<file path="config.mk">
export PLATFORM = asap7
export DESIGN_NAME = xreg_ctrl
export DESIGN_NICKNAME = d
export VERILOG_FILES = /design/src/rtl/xreg_ctrl_pkg.sv /design/src/rtl/xreg_strobe_gen.sv /design/src/rtl/xreg_ctrl.sv
export SDC_FILE = /design/constraint.sdc
export NUM_CORES = 1
export LEC_CHECK = 0
export ABC_AREA = 1
export ABC_CLOCK_PERIOD_IN_PS = 250
export BUFFER_PORTS_ARGS = -buffer_cell BUFx2_ASAP7_75t_R
export CAP_MARGIN = 40
export CORE_MARGIN = 1
export CORE_UTILIZATION = 45
export CORNER = BC
export CTS_CLUSTER_DIAMETER = 25
export DETAILED_ROUTE_END_ITERATION = 8
export PLACE_DENSITY = 0.65
export SYNTH_ARGS = -nofsm -noshare
export SYNTH_HDL_FRONTEND = slang
export SYNTH_SLANG_ARGS = --single-unit
</file>
<file path="constraint.sdc">
# times in ps, capacitances in fF
create_clock -name clk -period 250 [get_ports clk]
set_clock_uncertainty 10 [all_clocks]
set_input_delay 37.5 -clock clk [delete_from_list [all_inputs] [get_ports clk]]
set_output_delay 37.5 -clock clk [all_outputs]
set_load 1 [all_outputs]
</file>
<file path="src/rtl/xreg_ctrl_pkg.sv">
`default_nettype none
// ============================================================================
// Module      : xreg_ctrl_pkg
// Description : Opcodes, FSM state codes and one-hot select encodings shared
//               by the X register controller and its strobe generator.
// Revision    : 1.0 - initial release
// ============================================================================
package xreg_ctrl_pkg;

    localparam logic [2:0] OP_NOP = 3'd0;
    localparam logic [2:0] OP_CLR = 3'd1;
    localparam logic [2:0] OP_LDP = 3'd2;
    localparam logic [2:0] OP_LDD = 3'd3;
    localparam logic [2:0] OP_SHR = 3'd4;
    localparam logic [2:0] OP_RD  = 3'd5;

    typedef logic [2:0] state_t;

    localparam state_t ST_IDLE   = 3'd0;
    localparam state_t ST_SETUP  = 3'd1;
    localparam state_t ST_STROBE = 3'd2;
    localparam state_t ST_HOLD   = 3'd3;
    localparam state_t ST_REQ    = 3'd4;
    localparam state_t ST_DRIVE  = 3'd5;
    localparam state_t ST_DONE   = 3'd6;

    // Bit order is {xiz, xip, xis, xid}
    localparam logic [3:0] SEL_NONE  = 4'b0000;
    localparam logic [3:0] SEL_ZERO  = 4'b1000;
    localparam logic [3:0] SEL_P     = 4'b0100;
    localparam logic [3:0] SEL_SHIFT = 4'b0010;
    localparam logic [3:0] SEL_DATA  = 4'b0001;

    function automatic logic is_write_op(input logic [2:0] op);
        return (op == OP_CLR) || (op == OP_LDP) || (op == OP_LDD) || (op == OP_SHR);
    endfunction

endpackage
`default_nettype wire

</file>
<file path="src/rtl/xreg_strobe_gen.sv">
`default_nettype none
// ============================================================================
// Module      : xreg_strobe_gen
// Description : SETUP/STROBE/HOLD timing sequencer producing the register
//               write clock and a strobe_done indication during HOLD.
// Revision    : 1.0 - initial release
// ============================================================================
module xreg_strobe_gen
    import xreg_ctrl_pkg::*;
#(
    parameter int SETUP_CYC = 1,
    parameter int PULSE_CYC = 1
) (
    input  logic clk,
    input  logic nrst,
    input  logic start,
    output logic wrx,
    output logic setup_last,
    output logic pulse_last,
    output logic strobe_done
);

    localparam int c_MAXC = (SETUP_CYC > PULSE_CYC) ? SETUP_CYC : PULSE_CYC;
    localparam int c_CW   = (c_MAXC > 1) ? $clog2(c_MAXC) : 1;

    localparam logic [1:0] c_PH_IDLE   = 2'd0;
    localparam logic [1:0] c_PH_SETUP  = 2'd1;
    localparam logic [1:0] c_PH_STROBE = 2'd2;
    localparam logic [1:0] c_PH_HOLD   = 2'd3;

    logic [1:0]      r_phase;
    logic [c_CW-1:0] r_cnt;
    logic            r_wrx;

    always_ff @(posedge clk or negedge nrst) begin
        if (!nrst) begin
            r_phase <= c_PH_IDLE;
            r_cnt   <= '0;
            r_wrx   <= 1'b0;
        end else begin
            case (r_phase)
                c_PH_IDLE, c_PH_HOLD: begin
                    // A new start in HOLD chains straight into the next shift step
                    if (start) begin
                        r_phase <= c_PH_SETUP;
                        r_cnt   <= c_CW'(SETUP_CYC - 1);
                    end else begin
                        r_phase <= c_PH_IDLE;
                    end
                end
                c_PH_SETUP: begin
                    if (r_cnt == '0) begin
                        r_phase <= c_PH_STROBE;
                        r_cnt   <= c_CW'(PULSE_CYC - 1);
                        r_wrx   <= 1'b1;
                    end else begin
                        r_cnt <= r_cnt - 1'b1;
                    end
                end
                c_PH_STROBE: begin
                    if (r_cnt == '0) begin
                        r_phase <= c_PH_HOLD;
                        r_wrx   <= 1'b0;
                    end else begin
                        r_cnt <= r_cnt - 1'b1;
                    end
                end
                default: r_phase <= c_PH_IDLE;
            endcase
        end
    end

    assign wrx         = r_wrx;
    assign setup_last  = (r_phase == c_PH_SETUP)  && (r_cnt == '0);
    assign pulse_last  = (r_phase == c_PH_STROBE) && (r_cnt == '0);
    assign strobe_done = (r_phase == c_PH_HOLD);

endmodule
`default_nettype wire

</file>
<file path="src/rtl/xreg_ctrl.sv">
`default_nettype none
// ============================================================================
// Module      : xreg_ctrl
// Description : Command sequencer for the X register bit-slice array: select
//               timing around wrx, shift repetition and arbitrated bus reads.
//               Optional grant timeout: define XREG_CTRL_GNT_TIMEOUT_EN.
// Revision    : 1.0 - initial release
// ============================================================================
module xreg_ctrl
    import xreg_ctrl_pkg::*;
#(
    parameter int WIDTH       = 12,
    parameter int SETUP_CYC   = 1,
    parameter int PULSE_CYC   = 1,
    parameter int GNT_TIMEOUT = 15
) (
    input  logic       clk,
    input  logic       nrst,
    input  logic       cmd_valid,
    output logic       cmd_ready,
    input  logic [2:0] cmd_op,
    input  logic [3:0] cmd_count,
    output logic       busy,
    output logic       done,
    output logic       err,
    output logic       xiz,
    output logic       xip,
    output logic       xis,
    output logic       xid,
    output logic       wrx,
    output logic       rdx,
    output logic       abus_req,
    input  logic       abus_gnt
);

    localparam int c_RW = ($clog2(WIDTH + 1) > 5) ? $clog2(WIDTH + 1) : 5;

    state_t          r_state;
    logic [2:0]      r_op;
    logic [c_RW-1:0] r_rem;
    logic [3:0]      r_sel;
    logic            r_ready;
    logic            r_busy;
    logic            r_done;
    logic            r_err;
    logic            r_req;
    logic            r_rdx;

    logic w_start;
    logic w_setup_last;
    logic w_pulse_last;
    logic w_strobe_done;
    logic w_tmo;

    assign w_start = ((r_state == ST_IDLE) && cmd_valid && is_write_op(cmd_op)) ||
                     ((r_state == ST_HOLD) && (r_op == OP_SHR) && (r_rem > c_RW'(1)));

    xreg_strobe_gen #(
        .SETUP_CYC (SETUP_CYC),
        .PULSE_CYC (PULSE_CYC)
    ) u_strobe (
        .clk         (clk),
        .nrst        (nrst),
        .start       (w_start),
        .wrx         (wrx),
        .setup_last  (w_setup_last),
        .pulse_last  (w_pulse_last),
        .strobe_done (w_strobe_done)
    );

`ifdef XREG_CTRL_GNT_TIMEOUT_EN
    logic [3:0] r_tmr;

    // Counts consecutive ungranted REQ cycles; any grant or exit restarts it
    always_ff @(posedge clk or negedge nrst) begin
        if (!nrst) begin
            r_tmr <= 4'd0;
        end else if ((r_state == ST_REQ) && !abus_gnt) begin
            r_tmr <= r_tmr + 4'd1;
        end else begin
            r_tmr <= 4'd0;
        end
    end

    assign w_tmo = (r_state == ST_REQ) && (r_tmr == 4'(GNT_TIMEOUT - 1));
`else
    logic [3:0] w_unused_tmo;
    assign w_unused_tmo = 4'(GNT_TIMEOUT);
    assign w_tmo        = 1'b0;
`endif

    always_ff @(posedge clk or negedge nrst) begin
        if (!nrst) begin
            r_state <= ST_IDLE;
            r_op    <= OP_NOP;
            r_rem   <= '0;
            r_sel   <= SEL_NONE;
            r_ready <= 1'b1;
            r_busy  <= 1'b0;
            r_done  <= 1'b0;
            r_err   <= 1'b0;
            r_req   <= 1'b0;
            r_rdx   <= 1'b0;
        end else begin
            r_done <= 1'b0;
            r_err  <= 1'b0;
            case (r_state)
                ST_IDLE: begin
                    if (cmd_valid) begin
                        r_ready <= 1'b0;
                        r_busy  <= 1'b1;
                        r_op    <= cmd_op;
                        r_rem   <= c_RW'(cmd_count);
                        case (cmd_op)
                            OP_CLR: begin r_sel <= SEL_ZERO;  r_state <= ST_SETUP; end
                            OP_LDP: begin r_sel <= SEL_P;     r_state <= ST_SETUP; end
                            OP_LDD: begin r_sel <= SEL_DATA;  r_state <= ST_SETUP; end
                            OP_SHR: begin
                                r_sel   <= SEL_SHIFT;
                                r_state <= ST_SETUP;
                                if (cmd_count == 4'd0) r_rem <= c_RW'(WIDTH);
                            end
                            OP_RD: begin
                                r_rem   <= c_RW'(cmd_count) + c_RW'(1);
                                r_req   <= 1'b1;
                                r_state <= ST_REQ;
                            end
                            OP_NOP: begin r_done <= 1'b1; r_state <= ST_DONE; end
                            default: begin
                                r_done  <= 1'b1;
                                r_err   <= 1'b1;
                                r_state <= ST_DONE;
                            end
                        endcase
                    end
                end
                ST_SETUP: begin
                    if (w_setup_last) r_state <= ST_STROBE;
                end
                ST_STROBE: begin
                    if (w_pulse_last) r_state <= ST_HOLD;
                end
                ST_HOLD: begin
                    if (w_strobe_done) begin
                        if ((r_op == OP_SHR) && (r_rem > c_RW'(1))) begin
                            r_rem   <= r_rem - c_RW'(1);
                            r_state <= ST_SETUP;
                        end else begin
                            r_sel   <= SEL_NONE;
                            r_done  <= 1'b1;
                            r_state <= ST_DONE;
                        end
                    end
                end
                ST_REQ: begin
                    if (abus_gnt) begin
                        r_rdx   <= 1'b1;
                        r_state <= ST_DRIVE;
                    end else if (w_tmo) begin
                        r_req   <= 1'b0;
                        r_done  <= 1'b1;
                        r_err   <= 1'b1;
                        r_state <= ST_DONE;
                    end
                end
                ST_DRIVE: begin
                    // rdx is high for every DRIVE cycle, so each one consumes a count
                    r_rem <= r_rem - c_RW'(1);
                    if (r_rem == c_RW'(1)) begin
                        r_rdx   <= 1'b0;
                        r_req   <= 1'b0;
                        r_done  <= 1'b1;
                        r_state <= ST_DONE;
                    end else if (!abus_gnt) begin
                        r_rdx   <= 1'b0;
                        r_state <= ST_REQ;
                    end
                end
                ST_DONE: begin
                    r_ready <= 1'b1;
                    r_busy  <= 1'b0;
                    r_state <= ST_IDLE;
                end
                default: begin
                    r_sel   <= SEL_NONE;
                    r_req   <= 1'b0;
                    r_rdx   <= 1'b0;
                    r_ready <= 1'b1;
                    r_busy  <= 1'b0;
                    r_state <= ST_IDLE;
                end
            endcase
        end
    end

    assign cmd_ready = r_ready;
    assign busy      = r_busy;
    assign done      = r_done;
    assign err       = r_err;
    assign xiz       = r_sel[3];
    assign xip       = r_sel[2];
    assign xis       = r_sel[1];
    assign xid       = r_sel[0];
    assign rdx       = r_rdx;
    assign abus_req  = r_req;

endmodule
`default_nettype wire
</file>
==> flow_summary.json, run 1 <==
{
  "status": "finished clean",
  "max_freq_ghz": 4.39,
  "hold_buffers": 2,
  "slowest_delay_ps": 44,
  "critical_path_class": "reg -> reg",
  "cts_tree": "built",
  "grt_usage_pct": 6.54,
  "setup_ws_ps": 22.1,
  "grt_pass1_vias": 1956,
  "grt_max_degree": 25,
  "worst_pin_slew_ps": 86.2,
  "cts-resized-gates": 0,
  "clk_pin_slew_ps": 34,
  "cts_buffers": 3,
  "multi_input_area_um2": 17.7,
  "dp_slack_ps": 31.6,
  "setup-violations-final": 0,
  "ir_worst_vdd_v": 0.00604,
  "diodes": 0,
  "cp_data_required_time_ps": 265,
  "min_path_type": "in -> reg",
  "worstSetupEndpointType": "flip-flop",
  "period_share_pct": 91.2,
  "cts_max_level": 1,
  "rsz0062_at_grt": "false",
  "routed_wl_um": 502,
  "drc_errors": 0,
  "gp_congestion": 0.518,
  "cap_viol_max_count": 0,
  "slew_violations": 0,
  "avgRoutedWirePerCell_um": 1.46,
  "postSynthCellCount": 235,
  "drive_above_1_share_pct": 21.5,
  "arrival_ps": 243,
  "final_cells": 344,
  "postSynthAreaPerCell_um2": 0.129,
  "grt-ovfl-total": 0,
  "timing_hold_violations_final": 0,
  "rows": 30,
  "seqCellArea_um2": 9.10,
  "critPathMostFrequentCell": "NOR2x2",
  "vias": 1971,
  "relSlewSlack_pct": 73.1,
  "dr.pass1.iters": 5,
  "fp.dieH_um": 10.2,
  "fill_cells": 384,
  "worst-path-max-fanout": 8,
  "synth.distinct_cells": 26,
  "fin_tns_setup_ps": 0,
  "synth-seq-area-share_pct": 30.1,
  "post-dp-hpwl_um": 419,
  "die_area_um2": 104,
  "numPortBuffers": 21,
  "cts-root-buf": "BUFx2",
  "core-area_um2": 66.0,
  "drtAntennaViolNets": 0,
  "syn_area_um2": 30.2,
  "power_uw": 1180,
  "synthFlopType": "DFFASRHQNx1",
  "synth_seq_cells": 24,
  "numClockSinks": 24,
  "io_pins": 22,
  "start_kind": "flip-flop",
  "insertion_delay_ps": 38,
  "path_cells": "BUFx3 > INVx8 > NOR2x2 > NAND2x2 > NAND2x2 > NOR2x2 > INVx6 > NAND2x2 > NOR2x2 > NOR2x2",
  "numPlacedInstances": 338,
  "area_delta_synth_final_pct": 13.7,
  "nNetsFinal": 296,
  "first_iter_violations": 22,
  "cts_max_path_buffers": 2,
  "min_period_ps": 228,
  "avgViaCountPerCell": 5.73,
  "whs_ps": 4.90,
  "post-cts-setup-buffers": 0,
  "powerDensity_nw_per_um2": 34400,
  "cp_slowest_cell": "DFFASRHQNx1",
  "yosysWarnings": 1,
  "grt_pass1_wl_um": 856,
  "ys_async_sr_fraction_pct": 100,
  "p_leak_uw": 0.0175,
  "die_w_um": 10.2,
  "initial_core_util_pct": 45.7
}
## worst max-delay path: cells and delay by family (launching register included)
kind / cells / cell delay (ps)
buffers and inverters: 3 / 48
DFF: 1 / 44
and+or+nand+nor: 7 / 105
## synth_stat cells (2+ instances only)
library cell  number  area, um^2
AND3x1             8       0.700
AO21x1             9       0.787
AOI21x1           11        1.28
BUFx12f            3       0.787
DFFASRHQNx1       24        9.10
INVx1             37        1.62
INVx2              3       0.175
NAND2x1           38        3.32
NAND2x2            7        1.02
NAND3x1            8        1.28
NOR2x1            28        2.45
NOR2x2             8        1.17
NOR3x1             3       0.481
OA21x2             2       0.204
OAI21x1           30        3.50
OR4x1              2       0.204
XNOR2x2            2       0.321
XOR2x2             4       0.642
## final cells by class
cell class | instances | share of cell area [%]
sequential | 24 | 26.5
inverter | 43 | 7.26
clock inverter | 1 | 0.212
multi-input combinational | 163 | 51.6
tap | 60 | 5.10
timing repair buffer | 26 | 5.65
tie | 24 | 3.06
clock buffer | 3 | 0.637
## registers in the layout, summed over array words and instances (netlist names)
signal / count
r_rem: 5
r_sel: 4
r_op: 3
r_state: 3
u_strobe.r_phase: 2
abus_req: 1
busy: 1
cmd_ready: 1
done: 1
err: 1
rdx: 1
u_strobe.wrx: 1
## path summary, 6_finish.rpt
kind                                         from               endpoint  slack, ps  depth (start not counted)
setup / recovery           r_state[1]$_DFFE_PN0P_   r_rem[0]$_DFFE_PN0P_         22                         10
hold / removal                          cmd_op[0]    r_op[0]$_DFFE_PN0P_          5                          2
setup reg to reg           r_state[1]$_DFFE_PN0P_   r_rem[0]$_DFFE_PN0P_         22                         10
hold reg to reg              abus_req$_DFFE_PN0P_   abus_req$_DFFE_PN0P_         29                          1
max in group asynchronous                    nrst  cmd_ready$_DFFE_PN1P_        180                          2
min in group asynchronous                    nrst          err$_DFF_PN0_          5                          2
## report_power, final
group / switching, uW / internal [uW]
combinational: 541 / 292
sequential: 52.2 / 229
clock: 47.9 / 18.9
total: 641 / 540
## through the flow
step,utilization (%),cell area (um^2)
after floorplan,-,31.2
after global placement,51.3,33.9
after detailed placement,51.3,33.9
after CTS,52.0,34.3
after global routing,52.0,34.3
final,52.0,34.3
## layer usage
layer | part of all wire (%) | GRT usage, % | vias to the layer above | wire, um
M1 | - | - | 809 | -
M6 | 0 | 0 | 0 | 0
M7 | 0 | 0 | - | 0
M2 | 38 | 13.8 | 1081 | 190
M5 | 3.8 | 2.10 | 0 | 19
M4 | 5.2 | 1.33 | 19 | 26
M3 | 53 | 14.3 | 62 | 265
## placed cells by master, fill, tap and decap left out, types with 2 or more instances in the layout
cell / count
BUFx3: 3
XNOR2x2: 2
INVx2: 3
NAND2x1: 38
NOR2x2: 8
DFFASRHQNx1: 24
BUFx2: 26
AOI21x1: 11
XOR2x2: 4
OAI21x1: 30
NAND2x2: 7
TIEHIx1: 24
NOR3x1: 3
OA21x2: 2
NOR2x1: 28
OR4x1: 2
AO21x1: 9
INVx1: 37
AND3x1: 8
NAND3x1: 8
## cells by family (layout without fill, tap and decap cells)
group,after synthesis,after routing,synth area share [%]
buffers and inverters,47,73,11.1
AO/OA/AOI/OAI,54,54,20.0
flip-flops,24,24,30.1
XOR/XNOR,6,6,3.19
AND/OR/NAND/NOR,103,103,35.5
other,1,24,0.145
No activity file was read; power rests on OpenSTA's default activity.
==> run 2, diff against run 1 <==
--- a/config.mk
+++ b/config.mk
@@ -9,8 +9,10 @@
 export ABC_CLOCK_PERIOD_IN_PS = 250
 export BUFFER_PORTS_ARGS = -buffer_cell BUFx2_ASAP7_75t_R
 export CAP_MARGIN = 40
+export CELL_PAD_IN_SITES_DETAIL_PLACEMENT = 1
+export CELL_PAD_IN_SITES_GLOBAL_PLACEMENT = 2
 export CORE_MARGIN = 1
-export CORE_UTILIZATION = 45
+export CORE_UTILIZATION = 30
 export CORNER = BC
 export CTS_CLUSTER_DIAMETER = 25
 export DETAILED_ROUTE_END_ITERATION = 8
==> run 2 against run 1 <==
Net effect: critical path depth shrank 3; wire length up 16%; sequential power rose by 4%; final area is 1.3% higher; first-iteration DRC count down 23%; critical endpoint is now r_sel[2]$_DFFE_PN0P_.
==> flow_summary.json, run 2 (synthesis gave the netlist of run 1 again) <==
{
  "drtAntennaViolNets": 0,
  "fin_tns_setup_ps": 0,
  "slowest_delay_ps": 74,
  "power_switching_uw": 646,
  "grt_max_degree": 25,
  "slew_violations": 0,
  "initial_core_util_pct": 31.1,
  "cp_slowest_cell": "DFFASRHQNx1",
  "setup-violations-final": 0,
  "relSlewSlack_pct": 73.4,
  "nNetsFinal": 297,
  "rsz0062_at_grt": "false",
  "cts-root-buf": "BUFx2",
  "period_share_pct": 91.0,
  "io_pins": 22,
  "post-cts-setup-buffers": 0,
  "cp_top_family": "simple AND/OR/NAND/NOR gates",
  "avgRoutedWirePerCell_um": 1.63,
  "worst-path-max-fanout": 8,
  "core-area_um2": 97.1,
  "max_freq_ghz": 4.39,
  "seq_power_share_pct": 24.6,
  "drc_errors": 0,
  "vias": 1994,
  "critPathMostFrequentCell": "NAND2x2",
  "clk_pin_slew_ps": 36,
  "routed_wl_um": 581,
  "timing_hold_violations_final": 0,
  "pwr-share-clk_pct": 5.9,
  "internal_power_uw": 543,
  "cts_buffers": 3,
  "multi_input_area_um2": 17.7,
  "worst_pin_slew_ps": 85.1,
  "worstSetupEndpointType": "flip-flop",
  "reg.largest.list": "r_rem x5, r_sel x4",
  "dr.pass1.iters": 4,
  "ir_worst_vdd_v": 0.00603,
  "die_w_um": 12.0,
  "start_kind": "flip-flop",
  "cts_max_path_buffers": 2,
  "grt-ovfl-total": 0,
  "gp_congestion": 0.554,
  "p_sw_share_pct": 54.3,
  "first_iter_violations": 17,
  "status": "finished clean",
  "grt_pass1_wl_um": 972,
  "pwr-share-comb_pct": 69.5,
  "largest_register_ffs": 5,
  "insertion_delay_ps": 39,
  "post-dp-hpwl_um": 492,
  "rr_worst_depth": 7,
  "min_path_type": "in -> reg",
  "cp.depth": 7,
  "fp.dieH_um": 12.0,
  "layout_common_cells": "38 x NAND2x1, 37 x INVx1, 30 x OAI21x1",
  "crit_buf_inv": 1,
  "cts_tree": "built",
  "final_cells": 357,
  "cts-resized-gates": 0,
  "numPortBuffers": 21,
  "grt_usage_pct": 5.17,
  "final_common_cell": "NAND2x1",
  "cts_max_level": 1,
  "seqCellArea_um2": 9.10,
  "numClockSinks": 24,
  "fill_cells": 612,
  "drive_above_1_share_pct": 21.8,
  "die_area_um2": 145,
  "avgViaCountPerCell": 5.59,
  "power_uw": 1190,
  "regMostFlops": "r_rem",
  "min_path_cells": 2,
  "arrival_ps": 244,
  "cp_data_required_time_ps": 267,
  "path_cells": "NAND2x2 > NOR2x2 > AOI22x1 > NAND2x2 > INVx2 > NAND2x1 > OAI21x1",
  "cap_viol_max_count": 0,
  "p_leak_uw": 0.0175,
  "critical_path_class": "reg -> reg",
  "area_delta_synth_final_pct": 15.1,
  "min_period_ps": 228,
  "grt_pass1_vias": 1989,
  "diodes": 0,
  "powerDensity_nw_per_um2": 34200,
  "numPlacedInstances": 351,
  "rows": 36
}
[run 2: changes by cell type in the layout (fill, tap and decap cells not counted), sizes merged]
cell | previous run | this run
BUF | 29 | 30
[run 2: final cells by class]
class	instances	share of cell area, %
clock buffer	3	0.629
clock inverter	1	0.210
inverter	43	7.17
multi-input combinational	163	50.9
sequential	24	26.2
tap	72	6.04
tie	24	3.02
timing repair buffer	27	5.83
[run 2: stage by stage]
stage / setup WS [ps] / hold WS (ps) / utilization [%] / area (um^2)
2_1_floorplan: 47.2 / 1.71 / - / 31.2
5_1_grt: 16.4 / 4.37 / 35.8 / 34.8
4_1_cts: 22.8 / 4.59 / 35.8 / 34.8
6_report: 22.4 / 5.31 / 35.8 / 34.8
3_5_place_dp: 27.5 / 28.7 / 35.4 / 34.3
3_3_place_gp: 28.6 / 28.3 / 35.4 / 34.3
[run 2: routing by layer]
| metal | vias up | routed length (um) | global-route usage, % |
|---|---|---|---|
| M2 | 1115 | 259 | 12.5 |
| M1 | 811 | - | - |
| M4 | 17 | 20 | 1.03 |
| M6 | 0 | 0 | 0 |
| M7 | - | 0 | 0 |
| M5 | 0 | 18 | 1.43 |
| M3 | 51 | 283 | 10.1 |
[run 2: repair_timing]
action | CTS | global route
setup endpoints to repair | 0 | 0
endpoints found under the hold margin | 24 | 0
hold buffers | 2 | 0
[run 2: power groups by stage]
stage | Sequential (uW) | Clock (uW) | Combinational (uW)
after floorplan | 282 | 0 | 771
after global placement | 297 | 0 | 837
after detailed placement | 298 | 0 | 836
after CTS | 294 | 72.4 | 838
after global routing | 297 | 76.1 | 874
final | 292 | 70.6 | 826
[run 2: final timing paths]
check | startpoint | endpoint | slack [ps]
max in group asynchronous | nrst | cmd_ready$_DFFE_PN1P_ | 182
setup reg to reg | r_state[1]$_DFFE_PN0P_ | r_sel[2]$_DFFE_PN0P_ | 22
hold / removal | cmd_op[0] | r_op[0]$_DFFE_PN0P_ | 5
setup / recovery | r_state[1]$_DFFE_PN0P_ | r_sel[2]$_DFFE_PN0P_ | 22
min in group asynchronous | nrst | err$_DFF_PN0_ | 6
hold reg to reg | busy$_DFFE_PN0P_ | busy$_DFFE_PN0P_ | 28
==> run 3, diff against run 2 <==
--- a/config.mk
+++ b/config.mk
@@ -6,7 +6,7 @@
 export NUM_CORES = 1
 export LEC_CHECK = 0
 export ABC_AREA = 1
-export ABC_CLOCK_PERIOD_IN_PS = 250
+export ABC_CLOCK_PERIOD_IN_PS = 240
 export BUFFER_PORTS_ARGS = -buffer_cell BUFx2_ASAP7_75t_R
 export CAP_MARGIN = 40
 export CELL_PAD_IN_SITES_DETAIL_PLACEMENT = 1
==> constraint.sdc (replaced) <==
# times in ps, capacitances in fF
create_clock -name clk -period 240 [get_ports clk]
set_clock_uncertainty 10 [all_clocks]
set_input_delay 36 -clock clk [delete_from_list [all_inputs] [get_ports clk]]
set_output_delay 36 -clock clk [all_outputs]
set_load 1 [all_outputs]
==> run 3 against run 2 <==
Net effect: critical path depth rose by 2; sequential share of layout area fell by 0.11 points; die area did not move; clock power up 1%; sequential power increased by 3%; global-route usage down 0.15 points; register-to-register slack worse by 7 ps; worst hold slack got worse by 2.4 ps; fmax grew 1.2%; final area up 0.42%; critical path type unchanged; critical endpoint is now r_rem[0]$_DFFE_PN0P_; highest routed layer unchanged.
==> flow_summary.json, run 3 (synthesis gave the netlist of run 1 again) <==
{
  "slowest_delay_ps": 72,
  "crit_buf_inv": 2,
  "min_period_ps": 225,
  "core-area_um2": 97.1,
  "avgRoutedWirePerCell_um": 1.59,
  "rr_worst_depth": 9,
  "grt_pass1_vias": 1994,
  "rsz0062_at_grt": "false",
  "drive_above_1_share_pct": 22.0,
  "numClockSinks": 24,
  "drtAntennaViolNets": 0,
  "relSlewSlack_pct": 73.1,
  "routed_wl_um": 569,
  "max_freq_ghz": 4.45,
  "slew_violations": 0,
  "initial_core_util_pct": 31.1,
  "grt-ovfl-total": 0,
  "grt_usage_pct": 5.02,
  "post-cts-setup-buffers": 0,
  "numPortBuffers": 21,
  "arrival_ps": 243,
  "avgViaCountPerCell": 5.45,
  "grt_max_degree": 25,
  "post-dp-hpwl_um": 478,
  "worst_pin_slew_ps": 86.0,
  "cp_slowest_cell": "DFFASRHQNx1",
  "cp_data_required_time_ps": 258,
  "dr.pass1.iters": 3,
  "area_delta_synth_final_pct": 15.6,
  "vias": 1952,
  "insertion_delay_ps": 39,
  "critPathMostFrequentCell": "NOR2x2",
  "die_w_um": 12.0,
  "final_common_cell": "NAND2x1",
  "powerDensity_nw_per_um2": 35700,
  "p_leak_uw": 0.0177,
  "final_cells": 358,
  "cap_viol_max_count": 0,
  "critical_path_class": "reg -> reg",
  "cts-root-buf": "BUFx2",
  "diodes": 0,
  "path_cells": "INVx8 > NOR2x2 > NAND2x2 > NAND2x2 > NOR2x2 > INVx6 > NAND2x2 > NOR2x2 > NOR2x2",
  "ir_worst_vdd_v": 0.00865,
  "reg.largest.list": "r_rem x5, r_sel x4",
  "status": "finished clean",
  "cts_max_level": 1,
  "postLayoutCoreUtil_pct": 36.0,
  "hold_buffers": 2,
  "worst-path-max-fanout": 7,
  "fin_tns_setup_ps": 0,
  "period_share_pct": 93.7,
  "regMostFlops": "r_rem",
  "fp.dieH_um": 12.0,
  "layout_common_cells": "38 x NAND2x1, 37 x INVx1, 30 x OAI21x1",
  "min_path_type": "in -> async",
  "io_pins": 22,
  "cts_buffers": 3,
  "cts_tree": "built",
  "start_kind": "flip-flop",
  "cp_top_family": "simple AND/OR/NAND/NOR gates",
  "worstSetupEndpointType": "flip-flop",
  "nNetsFinal": 298,
  "drc_errors": 0,
  "cts-resized-gates": 0,
  "first_iter_violations": 44,
  "numPlacedInstances": 352,
  "gp_congestion": 0.531,
  "rows": 36,
  "largest_register_ffs": 5,
  "setup-violations-final": 0,
  "whs_ps": 2.92,
  "reg2reg_slack_ps": 15,
  "r2r-end": "r_rem[0]$_DFFE_PN0P_",
  "grt_pass1_wl_um": 946,
  "die_area_um2": 145,
  "cts_max_path_buffers": 2,
  "power_uw": 1250,
  "timing_hold_violations_final": 0,
  "fill_cells": 634,
  "reg2reg_from": "r_state[1]$_DFFE_PN0P_",
  "clk_pin_slew_ps": 35
}
[run 3: changes by cell type in the layout (fill, tap and decap cells not counted), sizes merged]
cell,before,now
BUF,30,31
[run 3: report_power, final]
part / internal (uW) / switching (uW)
Sequential: 239 / 63.8
Clock: 19.7 / 51.6
Combinational: 313 / 559
Total: 572 / 674
[run 3: worst max path at each step]
stage,from,slack (ps),endpoint,depth (start not counted)
after floorplan,r_state[1]$_DFFE_PN0P_,37,r_rem[0]$_DFFE_PN0P_,10
after global placement,r_state[1]$_DFFE_PN0P_,21,r_rem[0]$_DFFE_PN0P_,9
after detailed placement,r_state[1]$_DFFE_PN0P_,19,r_rem[0]$_DFFE_PN0P_,9
after CTS,r_state[1]$_DFFE_PN0P_,15,r_rem[0]$_DFFE_PN0P_,9
after global routing,r_state[1]$_DFFE_PN0P_,6,r_rem[0]$_DFFE_PN0P_,9
final,r_state[1]$_DFFE_PN0P_,15,r_rem[0]$_DFFE_PN0P_,9
[run 3: per-layer routing]
layer | share of wire (%) | wire length, um | GRT usage [%] | up-vias
M4 | 3.7 | 21 | 1.03 | 15
M7 | 0 | 0 | 0 | -
M1 | - | - | - | 813
M3 | 49 | 280 | 9.85 | 45
M6 | 0 | 0 | 0 | 0
M5 | 2.8 | 16 | 1.52 | 0
M2 | 44 | 250 | 12.0 | 1079
[run 3: per-stage QoR]
stage	area [um^2]	setup WS, ps
2_1_floorplan	31.2	37.2
3_3_place_gp	34.5	20.6
3_5_place_dp	34.5	18.8
4_1_cts	34.9	15.1
5_1_grt	34.9	5.82
6_report	34.9	15.0
[run 3: layout make-up]
class	count	area, um^2	share of cell area [%]
Multi-Input combinational cell	163	17.7	50.7
Timing Repair Buffer	28	2.17	6.22
Tie cell	24	1.05	3.01
Clock inverter	1	0.0729	0.209
Sequential cell	24	9.10	26.1
Clock buffer	3	0.219	0.626
Inverter	43	2.49	7.14
Tap cell	72	2.10	6.01
